--- src/rtl/am25ls2521_matchctl_pkg.sv ---
// Shared types for the am25ls2521 match controller:
// state encodings and the prioritised command decode.
package am25ls2521_matchctl_pkg;

    typedef enum logic [1:0] {
        ST_IDLE  = 2'b00,
        ST_ARMED = 2'b01,
        ST_HIT   = 2'b10
    } state_t;

    typedef enum logic [1:0] {
        CMD_NONE  = 2'd0,
        CMD_LOAD  = 2'd1,
        CMD_ABORT = 2'd2,
        CMD_MATCH = 2'd3
    } cmd_t;

    // Load beats abort beats match; eq_ is only looked at under strb.
    function automatic cmd_t decode_cmd(
        input logic ld_n,
        input logic nz,
        input logic strb,
        input logic eq_n
    );
        cmd_t c;
        if (!ld_n && nz)
            c = CMD_LOAD;
        else if (!ld_n)
            c = CMD_ABORT;
        else if (strb && !eq_n)
            c = CMD_MATCH;
        else
            c = CMD_NONE;
        return c;
    endfunction

endpackage

--- src/rtl/am25ls2521_matchctl_cnt.sv ---
// Loadable down-counter for the match controller;
// flags q==1 so the FSM knows the next match is the last.
module am25ls2521_matchctl_cnt #(
    parameter int WIDTH = 8
) (
    input  logic             clk,
    input  logic             clr_,
    input  logic             ld,
    input  logic             dec,
    input  logic [WIDTH-1:0] d,
    output logic [WIDTH-1:0] q,
    output logic             one
);

    logic [WIDTH-1:0] r_q;

    always_ff @(posedge clk or negedge clr_) begin
        if (!clr_)
            r_q <= '0;
        else if (ld)
            r_q <= d;
        else if (dec)
            r_q <= r_q - 1'b1;
    end

    assign q   = r_q;
    assign one = (r_q == WIDTH'(1));

endmodule

--- src/rtl/am25ls2521_matchctl.sv ---
// Match controller: arms on a nonzero load, counts qualified
// comparator matches down, then holds a latched hit until acked.
module am25ls2521_matchctl
    import am25ls2521_matchctl_pkg::*;
#(
    parameter int WIDTH = 8
) (
    input  logic             clk,
    input  logic             clr_,
    input  logic             eq_,
    input  logic             strb,
    input  logic             ld_,
    input  logic [WIDTH-1:0] cnt_d,
    input  logic             ack_,
    output logic             cmp_en_,
    output logic             hit_,
    output logic             busy,
    output logic [WIDTH-1:0] cnt_q
);

    state_t r_state;
    state_t w_state_nxt;
    cmd_t   w_cmd;
    logic   w_ld;
    logic   w_dec;
    logic   w_one;

    assign w_cmd = decode_cmd(ld_, |cnt_d, strb, eq_);

    always_ff @(posedge clk or negedge clr_) begin
        if (!clr_)
            r_state <= ST_IDLE;
        else
            r_state <= w_state_nxt;
    end

    always_comb begin
        w_state_nxt = r_state;
        w_ld        = 1'b0;
        w_dec       = 1'b0;
        case (r_state)
            ST_IDLE: begin
                if (w_cmd == CMD_LOAD) begin
                    w_ld        = 1'b1;
                    w_state_nxt = ST_ARMED;
                end
            end
            ST_ARMED: begin
                case (w_cmd)
                    CMD_LOAD:  w_ld = 1'b1;
                    CMD_ABORT: w_state_nxt = ST_IDLE;
                    CMD_MATCH: begin
                        w_dec = 1'b1;
                        if (w_one)
                            w_state_nxt = ST_HIT;
                    end
                    default: ;
                endcase
            end
            ST_HIT: begin
                if (!ack_)
                    w_state_nxt = ST_IDLE;
            end
            default: w_state_nxt = ST_IDLE;
        endcase
    end

    // Pure decode of the state register; 2'b11 looks like IDLE.
    always_comb begin
        cmp_en_ = 1'b1;
        hit_    = 1'b1;
        busy    = 1'b0;
        case (r_state)
            ST_ARMED: begin
                cmp_en_ = 1'b0;
                busy    = 1'b1;
            end
            ST_HIT:  hit_ = 1'b0;
            default: ;
        endcase
    end

    am25ls2521_matchctl_cnt #(
        .WIDTH(WIDTH)
    ) u_cnt (
        .clk (clk),
        .clr_(clr_),
        .ld  (w_ld),
        .dec (w_dec),
        .d   (cnt_d),
        .q   (cnt_q),
        .one (w_one)
    );

endmodule

--- config.mk ---
export PLATFORM = asap7
export DESIGN_NAME = am25ls2521_matchctl
export DESIGN_NICKNAME = d
export VERILOG_FILES = /design/src/rtl/am25ls2521_matchctl_pkg.sv /design/src/rtl/am25ls2521_matchctl_cnt.sv /design/src/rtl/am25ls2521_matchctl.sv
export SDC_FILE = /design/constraint.sdc
export NUM_CORES = 1
export LEC_CHECK = 0
export BUFFER_PORTS_ARGS = -buffer_cell BUFx4_ASAP7_75t_R
export CORE_MARGIN = 2
export CORE_UTILIZATION = 55
export CORNER = TC
export CTS_CLUSTER_DIAMETER = 10
export CTS_CLUSTER_SIZE = 40
export DETAILED_ROUTE_END_ITERATION = 16
export PLACE_DENSITY = 0.85
export SLEW_MARGIN = 20
export SYNTH_ARGS = -nofsm -noshare
export SYNTH_HDL_FRONTEND = slang
export SYNTH_SLANG_ARGS = --single-unit
--- constraint.sdc ---
# times in ps, capacitances in fF
create_clock -name clk -period 440 [get_ports clk]
set_input_delay 22 -clock clk [delete_from_list [all_inputs] [get_ports clk]]
set_output_delay 22 -clock clk [all_outputs]
set_load 2 [all_outputs]
After elaboration in Yosys (flattened, before gate mapping) --
Cells that the tools add are included. Widths: inputs -> output; s select.
Storage, ports and cells: bits of input ports 14, output and inout port bits 11, logic and storage cells 39, flip-flop bits (word level) 10
Operators by class: add/subtract/negate cells 1, mux-type cells 17, equality and inequality tests 10, reduce and logical (&&, ||, !) cells 9
Operators by type and width (number):
- $mux 8 | 2
- $mux 2 | 6
- $eq 8x1->1 const B | 1
- $reduce_or 8->1 | 1
- $sub 8x1->8 const B | 1
- $mux 1 | 7
- $eq 2x2->1 const B | 3
- $ne 3x2->1 const B | 2
- $pmux 2 s3 | 1
- $eq 2x1->1 const B | 2
- $ne 2x2->1 const B | 2
- $pmux 2 s2 | 1
- $reduce_and 4->1 | 1
- $logic_and 1x1->1 | 2
- $logic_not 1->1 | 2
- $logic_not 2->1 | 1
- $reduce_bool 2->1 | 1
- $reduce_or 2->1 | 1

Logic depth before layout (Yosys ltp) --
Gate-level depths: netlist of run 1.
depth after elaboration 10, gate-level depth with buffers 6, depth with buffers taken out 5

Hierarchy --
Synthesis of run 1 repeated with hierarchy kept, for this count alone.
Unflattened totals: cell total of the unflattened synthesis 77, area, all modules 10.352 um^2
By module, submodules not included:
- am25ls2521_matchctl_cnt | sequential area each 3.033 um^2, cells an instance 56, times used 1, area each 8.063 um^2
- am25ls2521_matchctl | sequential area each 0.758 um^2, cells an instance 21, times used 1, area each 2.289 um^2

Least setup slack after synthesis of run 1 --
Ideal clock, no wire load.
path type reg2reg, start point reg r_state[0], end point reg u_cnt.r_q[2], in the netlist u_cnt.q[2], cell stages (with the launch flop) 7, clock period less this slack 243.7 ps, setup slack 196.3 ps, buffers on the path 1, arrival time 220.7 ps, library setup time 23.0 ps, required time 417.0 ps, cells stage by stage DFFASRHQNx1 BUFx3 INVx1 AND5x2 AND3x1 XNOR2x2 OAI21x1
On the way: longest elaborated chain between the ends 4, elaborated cells on any way between the ends 7, those cells by class eq/ne: 1; mux: 3; reduce/logical: 3
Ends and longest elaborated chain:
- start, declared | line am25ls2521_matchctl.sv:21 | state_t r_state;
- start signal, assigned | line am25ls2521_matchctl.sv:34 | r_state <= w_state_nxt;
- $eq 2x1->1 or $logic_not 2->1 (tied branches) | line am25ls2521_matchctl.sv:41 | case (r_state)
- $reduce_or 2->1 (no line)
- $mux 1
- $mux 8 or $reduce_bool 2->1 (tied branches)
- end signal, assigned | line am25ls2521_matchctl_cnt.sv:23 | r_q <= r_q - 1'b1;
- end, declared | line am25ls2521_matchctl_cnt.sv:15 | logic [WIDTH-1:0] r_q;
Parallel ways exist; a longest one is shown, timed or not. A chain may end at the register's enable or synchronous reset.

Final worst setup path of run 1 --
Same ends and word-level chain as after synthesis.

==> qor.yml, run 1 <==
grt_pass1_vias: 857
post-place-cells: 142
power_density_mw_per_mm2: 7390
ctsHtreeMaxLevel: 1
ys.flop_type: "DFFASRHQNx1"
vias: 863
rsz0062_at_grt: "no"
wl_um: 241
async_flop_share_pct: 100
drv_cap: 0
yosysMostFrequentCell: "INVx1"
peakVddDrop_uv: 2210
power.leakage_nw: 9.85
track_usage_pct: 4.46
start_util_pct: 60.8
startpoint_type: "flip-flop"
syn_area_um2: 10.6
numClockSinks: 10
fin_area_um2: 14.5
dpl_cell_area_um2: 14.0
fin_cells: 148
cp_data_required_time_ps: 463
period_share_pct: 64.1
tightest_slew_ps: 70.7
wire_per_inst_um: 1.63
critPathKind: "reg -> reg"
yosysTopAreaCell: "DFFASRHQNx1"
io_buffers: 24
finalHoldViolCount: 0
regToRegSetupSlack_ps: 158
dp_hpwl_um: 196
min_path_type: "in -> reg"
synth_common_cells: "INVx1 (18), DFFASRHQNx1 (10), AO21x1 (9)"
yosysTopAreaCellShare_pct: 35.6
synthToLayoutAreaGrowth_pct: 36.2
clkTransAtPathRegs_ps: 20
synth_area_leaders: "DFFASRHQNx1 (36%), AO21x1 (7.4%), INVx1 (7.4%)"
tns_ps: 0
clk_latency_ps: 39
skew_ps: 2.48
ys_seq_elements: 10
hold_buffers: 2
finalSetupViolations: 0
diodes: 0
numCtsBuffers: 3
netlist_instances: 83
place.gp.congestion: 0.510
num_rows: 15
yosys_warnings: 1
slew_violations: 0
drt_iter0_drc: 59
drive_gt1_share_pct: 36.4
clockBufferDepth: 2
synth-seq-area-share_pct: 35.6
coreArea_um2: 17.5
worstPathMaxFanout: 15
drc: 0
grt_pass1_wl_um: 400
synth.distinct_cells: 25
max_freq_ghz: 3.54
first_pass_iters: 3
die_h_um: 8.40
cts_setup_buffers: 0
overflow: 0
cts_tree: "built"
grt_max_degree: 16
final_antenna_net_count: 0
relSlewSlack_pct: 77.9
syn_area_per_cell_um2: 0.128
min_period_ps: 282
ios: 25
cp_data_arrival_time_ps: 305
cts-root-buf: "BUFx2"
vias_per_cell: 5.83
status: "completed"
nets: 133
die_w_um: 8.40
dieArea_um2: 70.5
power_uw: 107
cts-resized-gates: 0
crit_path_end_kind: "flip-flop"
[cell type report]
type / count / area [um^2]
Multi-Input combinational cell: 50 / 5.61
Sequential cell: 10 / 3.79
Fill cell: 91 / 3.00
Timing Repair Buffer: 26 / 2.60
Tap cell: 30 / 0.875
Inverter: 18 / 0.787
Tie cell: 10 / 0.437
Clock buffer: 4 / 0.394
[placed cells by master, fill, tap and decap left out, drive strengths merged, types with 3 or more instances in the layout]
cell type | netlist | routed
AO21 | 9 | 9
AO32 | 4 | 4
BUF | 4 | 30
TIEHI | 1 | 10
INV | 18 | 18
OAI21 | 3 | 3
NAND2 | 6 | 6
DFFASRHQN | 10 | 10
OR4 | 3 | 3
AND4 | 3 | 3
OA21 | 3 | 3
AND3 | 4 | 4
[worst paths after layout]
path	startpoint	cells after the start	end
worst min register to register	u_cnt.q[0]	1	u_cnt.q[0]
min in group asynchronous	clr_	3	u_cnt.q[5]
worst max register to register	r_state[0]	5	u_cnt.q[2]
worst max-delay path	r_state[0]	5	u_cnt.q[2]
worst min-delay path	cnt_d[2]	3	u_cnt.q[2]
max in group asynchronous	clr_	3	u_cnt.q[4]
[sequential cells by signal, summed over array words and instances, names as in the netlist]
| name | cells |
|---|---|
| u_cnt.q | 8 |
| r_state | 2 |
[per-layer routing]
metal / global-route usage (%) / wire length, um
M3: 8.56 / 108
M2: 9.07 / 88
M6: 0 / 0
M5: 2.39 / 15
M4: 1.83 / 28
M7: 0 / 0
[metrics by stage]
step / worst slack [ps] / util (%) / hold WS [ps]
after detailed placement: 156 / 79.8 / 25.6
final: 158 / 82.8 / 11.6
after floorplan: 196 / - / 0.837
after global placement: 159 / 79.8 / 25.6
after CTS: 160 / 82.8 / 10.9
after global routing: 148 / 82.8 / 10.0
[power breakdown]
part           internal [mW]  leakage [nW]  switching, mW  total (mW)
clock                 0.0145         0.443        0.00924      0.0238
sequential            0.0277          1.74        0.00692      0.0346
combinational         0.0267          7.67         0.0221      0.0488
[cell families after synthesis]
kind of cell | Yosys count | synth area share [%]
xor gates and xnor gates | 1 | 1.51
and+or+nand+nor | 21 | 21.4
DFF | 10 | 35.6
buffers and inverters | 22 | 11.2
other | 1 | 0.411
AOI/OAI and AO/OA | 28 | 29.9
[worst max-delay path: stages, from the launching register on]
cell and delay, ps:
DFFASRHQNx1 85, INVx1 30, AND5x2 62, AND3x1 36, XNOR2x2 38, OAI21x1 12
Power figures use the tool's default switching activity.
==> run 2: changes to the inputs <==
--- a/config.mk
+++ b/config.mk
@@ -7,12 +7,12 @@
 export LEC_CHECK = 0
 export BUFFER_PORTS_ARGS = -buffer_cell BUFx4_ASAP7_75t_R
 export CORE_MARGIN = 2
-export CORE_UTILIZATION = 55
+export CORE_UTILIZATION = 46
 export CORNER = TC
 export CTS_CLUSTER_DIAMETER = 10
 export CTS_CLUSTER_SIZE = 40
 export DETAILED_ROUTE_END_ITERATION = 16
-export PLACE_DENSITY = 0.85
+export PLACE_DENSITY = 0.76
 export SLEW_MARGIN = 20
 export SYNTH_ARGS = -nofsm -noshare
 export SYNTH_HDL_FRONTEND = slang
==> constraint.sdc (replaced) <==
# times in ps, capacitances in fF
create_clock -name clk -period 239 [get_ports clk]
set_input_delay 11.95 -clock clk [delete_from_list [all_inputs] [get_ports clk]]
set_output_delay 11.95 -clock clk [all_outputs]
set_load 2 [all_outputs]
==> qor.yml, run 2 (synthesized netlist as in run 1, its figures left out) <==
crit_path_end_kind: "flip-flop"
overflow: 0  # unchanged
diodes: 0  # unchanged
vias: 935  # +8.3%
clockBufferDepth: 2  # unchanged
vias_per_cell: 5.53  # -5.1%
die_h_um: 8.81  # +4.9%
wire_per_inst_um: 1.57  # -3.3%
drc: 0  # unchanged
fin_cells: 169  # +14%
power.leakage_nw: 12.6  # +28%
drv_cap: 0  # unchanged
post-place-cells: 158  # +11%
layout_common_cells: "BUFx4 (24), INVx1 (17), BUFx3 (15)"
final_common_cell: "BUFx4"
worst_slack_ps: 0.662  # -157 ps
finalSetupViolations: 0  # unchanged
path_cells: "AND5x2 > BUFx6f > AND2x4 > AO32x1 > AO21x1"
finalHoldViolCount: 0  # unchanged
multiInputGateArea_um2: 5.67  # +1.0%
wl_m4_um: 32  # +14%
dp_hpwl_um: 220  # +12%
drive_gt1_share_pct: 45.2  # +8.7 points
ios: 25  # unchanged
cp_slowest_cell: "DFFASRHQNx1"
start_util_pct: 48.8  # -12 points
numCtsBuffers: 3  # unchanged
wl_m2_um: 99  # +13%
fillers: 121  # +33%
cts-root-buf: "BUFx2"
slowest_delay_ps: 76  # -9 ps
dieArea_um2: 77.6  # +10%
cp_data_required_time_ps: 261  # -201 ps
clkTransAtPathRegs_ps: 19  # about the same
cts_tree: "built"
preCtsSetupSlack_ps: -3.55  # -159 ps
relSlewSlack_pct: 83.7  # +5.8 points
track_usage_pct: 4.35  # -0.11 points
tightest_slew_ps: 52.2  # -18.4 ps
peakVddDrop_uv: 4450  # +100%
synthToLayoutAreaGrowth_pct: 52.1
skew_ps: 2.36  # -0.129 ps
io_buffers: 24  # unchanged
first_pass_iters: 2  # -1
nets: 151  # +14%
min_path_type: "in -> async"
slew_violations: 0  # unchanged
coreArea_um2: 21.8  # +25%
num_rows: 17  # +2
seq_area_um2: 3.79  # unchanged
drt_iter0_drc: 32  # -46%
critPathKind: "reg -> reg"
rsz0062_at_grt: "yes"
clk_latency_ps: 39  # about the same
startpoint_type: "flip-flop"
grt_pass1_vias: 905  # +5.6%
grt_max_degree: 11  # -5
ctsHtreeMaxLevel: 1  # unchanged
max_freq_ghz: 4.20  # +18%
grt_pass1_wl_um: 432  # +8.0%
period_share_pct: 99.7  # +36 points
final_antenna_net_count: 0  # unchanged
power_density_mw_per_mm2: 12600  # +70%
largest_register_ffs: 8  # unchanged
cp_data_arrival_time_ps: 261  # -44 ps
worstPathMaxFanout: 8  # -7
die_w_um: 8.81  # +4.9%
place.gp.congestion: 0.500  # -2.0%
status: "completed"
wl_m3_um: 119  # +10%
min_period_ps: 238  # -43.8 ps
numClockSinks: 10  # unchanged
wl_um: 266  # +10%
==> run 2: final timing paths <==
path                             from         end  slack [ps]  cells past startpoint
max in group asynchronous        clr_  u_cnt.q[4]         217                      3
min in group clk             cnt_d[1]  u_cnt.q[1]          10                      2
setup reg to reg           r_state[1]  u_cnt.q[7]         0.7                      5
setup / recovery           r_state[1]  u_cnt.q[7]         0.7                      5
hold / removal                   clr_  u_cnt.q[1]           6                      3
hold reg to reg            u_cnt.q[0]  u_cnt.q[0]          75                      2
==> run 2: repair_timing <==
item / 4_1_cts / 5_1_grt
setup buffers: 2 / 3
resized for setup: 0 / 1
hold buffers: 2 / 1
hold endpoints to repair: 10 / 1
endpoints found under the setup margin: 2 / 4
pin swaps: 1 / 3
==> run 2: worst max-delay path, delay by kind of cell, from the launching register on <==
family / cells / cell delay [ps]
and+or+nand+nor: 2 / 77
DFF: 1 / 76
AOI/OAI and AO/OA: 2 / 40
buffers and inverters: 1 / 26
==> run 2: cell type report <==
| class | instances | share of cell area, % |
|---|---|---|
| inverter | 18 | 4.95 |
| tap | 34 | 6.13 |
| timing repair buffer | 44 | 26.4 |
| multi-input combinational | 50 | 35.0 |
| tie | 10 | 2.70 |
| sequential | 10 | 23.4 |
| clock buffer | 3 | 1.35 |
==> run 2: layer usage <==
| metal | vias up | part of all wire [%] | global-route usage, % |
|---|---|---|---|
| M1 | 385 | - | - |
| M2 | 487 | 37 | 8.74 |
| M3 | 50 | 45 | 8.03 |
| M4 | 13 | 12 | 2.31 |
| M5 | 0 | 5.3 | 2.34 |
| M6 | 0 | 0 | 0 |
| M7 | - | 0 | 0 |
==> run 2: report_power, final <==
group          internal (mW)  switching [mW]
clock network         0.0129          0.0162
registers             0.0509         0.00668
logic                 0.0658          0.0514
total                  0.130          0.0743
==> run 2: stage by stage <==
step	instance area, um^2	hold slack, ps	power (mW)	TNS, ps	utilization (%)
finish	16.2	5.69	0.204	0	74.2
global route	16.2	5.46	0.213	-12.9	74.2
CTS	15.7	0.113	0.199	0	72.1
detailed placement	15.2	15.9	0.169	-6.37	69.7
global placement	15.2	15.7	0.169	-0.758	69.7
floorplan	11.1	-9.21	0.127	0	-
==> run 3: changes to the inputs <==
--- a/config.mk
+++ b/config.mk
@@ -5,7 +5,7 @@
 export SDC_FILE = /design/constraint.sdc
 export NUM_CORES = 1
 export LEC_CHECK = 0
-export BUFFER_PORTS_ARGS = -buffer_cell BUFx4_ASAP7_75t_R
+export BUFFER_PORTS_ARGS = -buffer_cell BUFx2_ASAP7_75t_R
 export CORE_MARGIN = 2
 export CORE_UTILIZATION = 46
 export CORNER = TC
==> qor.yml, run 3 (synthesized netlist as in run 1, its figures left out) <==
status: "completed"
cp_slowest_cell: "DFFASRHQNx1"
ctsHtreeMaxLevel: 1  # unchanged
p_clk_share_pct: 20.7  # +6.4 points
fin_area_um2: 15.8  # -2.2%
finalSetupViolations: 0  # unchanged
combPwrFrac_pct: 52.7  # -4.8 points
crit_top_cell: "OA21x2"
fin_util_pct: 72.6  # -1.6 points
vias_per_cell: 5.80  # +4.8%
numCtsBuffers: 3  # unchanged
clockBufferDepth: 2  # unchanged
startpoint_type: "flip-flop"
power_density_mw_per_mm2: 13600  # +7.9%
hp-start: "cnt_d[1]"
numClockSinks: 10  # unchanged
track_usage_pct: 4.44  # +0.082 points
first_pass_iters: 3  # +1
netSwitchingPower_uw: 77.2  # +3.9%
finalHoldViolCount: 0  # unchanged
whs_path_depth: 2
final_antenna_net_count: 0  # unchanged
drt_iter0_drc: 20  # -38%
worstPathMaxFanout: 4  # -4
coreArea_um2: 21.8  # unchanged
crit_path_end_kind: "flip-flop"
power.leakage_nw: 11.6  # -8.1%
clkTransAtPathRegs_ps: 20  # about the same
regToRegSetupSlack_ps: 4  # +3 ps
place.gp.congestion: 0.501  # +0.24%
die_h_um: 8.81  # unchanged
wire_per_inst_um: 1.62  # +3.2%
p_sw_share_pct: 35.8  # -0.58 points
min_period_ps: 235  # -3.13 ps
num_rows: 17  # unchanged
grt_pass1_vias: 937  # +3.5%
overflow: 0  # unchanged
final_common_cell: "BUFx2"
die_w_um: 8.81  # unchanged
synthToLayoutAreaGrowth_pct: 48.8
slowest_delay_ps: 68  # -8 ps
drive_gt1_share_pct: 46.8  # +1.6 points
diodes: 0  # unchanged
wl_um: 281  # +5.6%
cp_data_arrival_time_ps: 261  # about the same
vias: 1003  # +7.3%
holdPathEnd: "u_cnt.q[1]"
nets: 154  # +2.0%
p_int_uw: 138  # +6.6%
drc: 0  # unchanged
seq_power_share_pct: 26.6  # -1.6 points
grt_pass1_wl_um: 440  # +1.9%
dieArea_um2: 77.6  # unchanged
slew_violations: 0  # unchanged
dp_hpwl_um: 224  # +1.8%
grt_max_degree: 11  # unchanged
max_freq_ghz: 4.25  # +1.3%
layout_common_cells: "BUFx2 (32), INVx1 (17), BUFx3 (17)"
start_util_pct: 48.8  # unchanged
cp_data_required_time_ps: 265  # +4 ps
drv_cap: 0  # unchanged
min_path_type: "in -> reg"
reg2reg_to: "r_state[0]"
critPathKind: "reg -> reg"
period_share_pct: 98.4  # -1.3 points
io_buffers: 24  # unchanged
fillers: 123  # +1.7%
power_uw: 215  # +5.6%
cts-root-buf: "BUFx2"
relSlewSlack_pct: 82.9  # -0.75 points
r2r_cells: 6  # +1
ios: 25  # unchanged
peakVddDrop_uv: 5120  # +15%
clk_latency_ps: 40  # about the same
largest_register_ffs: 8  # unchanged
path_cells: "BUFx3 > OA21x2 > OR4x1 > OA31x2 > OAI21x1 > OA21x2"
rsz0062_at_grt: "yes"
cts_tree: "built"
skew_ps: 2.09  # -0.268 ps
tightest_slew_ps: 54.7  # +2.41 ps
dpl_cell_area_um2: 14.5  # -4.6%
r2r-start: "r_state[0]"
==> run 3: cell types whose count changed in the layout (fill, tap and decap cells not counted), sizes merged <==
cell / previous run / this run
BUF: 47 / 51
==> run 3: layout make-up <==
class,count,area [um^2],area share (%)
clock buffer,4,0.394,2.49
inverter,18,0.802,5.06
multi-input combinational,50,5.67,35.8
sequential,10,3.79,23.9
tap,34,0.991,6.26
tie,10,0.437,2.76
timing repair buffer,47,3.75,23.7
==> run 3: worst max path at each step <==
stage	depth (start not counted)	slack, ps	end	from
3_5_place_dp	5	-4	u_cnt.q[7]	r_state[1]
3_3_place_gp	4	0.4	u_cnt.q[2]	r_state[1]
6_report	6	4	r_state[0]	r_state[0]
4_1_cts	6	0.2	u_cnt.q[7]	r_state[0]
2_1_floorplan	6	6	u_cnt.q[2]	r_state[0]
5_1_grt	6	-3	r_state[0]	r_state[0]
==> run 3: critical path: cells and delay by family, from the launching register on <==
family / cells / cell delay, ps
compound gates: 4 / 87
flops: 1 / 68
simple gates: 1 / 36
buf+inv: 1 / 29
==> run 3: power groups by stage <==
stage               Combinational (mW)  Clock (mW)  Sequential [mW]
global placement                 0.102           0           0.0582
floorplan                       0.0692           0           0.0583
detailed placement               0.103           0           0.0585
CTS                              0.104      0.0450           0.0574
finish                           0.113      0.0445           0.0574
global route                     0.119      0.0474           0.0580
==> run 3: metrics by stage <==
step / setup TNS [ps] / hold WS (ps) / cells / setup WS [ps]
4_1_cts: 0 / 0.732 / 167 / 0.193
3_5_place_dp: -7.87 / 15.5 / 158 / -4.01
5_1_grt: -3.92 / -0.0693 / 173 / -3.24
6_report: 0 / 3.41 / 173 / 3.79
3_3_place_gp: 0 / 15.5 / 158 / 0.395
2_1_floorplan: 0 / -9.21 / 92 / 5.76
==> run 3: repair_timing <==
action	in CTS	in global routing
pin swaps	1	3
resized for setup	0	1
endpoints found under the hold margin	11	1
setup endpoints to repair	2	3
hold buffers	4	1
gates cloned	0	0
setup buffers	1	5
==> run 3: routing by layer <==
| layer | global-route usage (%) | vias to the layer above | wire length, um |
|---|---|---|---|
| M7 | 0 | - | 0 |
| M3 | 7.99 | 80 | 123 |
| M6 | 0 | 0 | 0 |
| M1 | - | 392 | - |
| M5 | 2.34 | 0 | 18 |
| M2 | 9.44 | 518 | 103 |
| M4 | 2.05 | 13 | 36 |
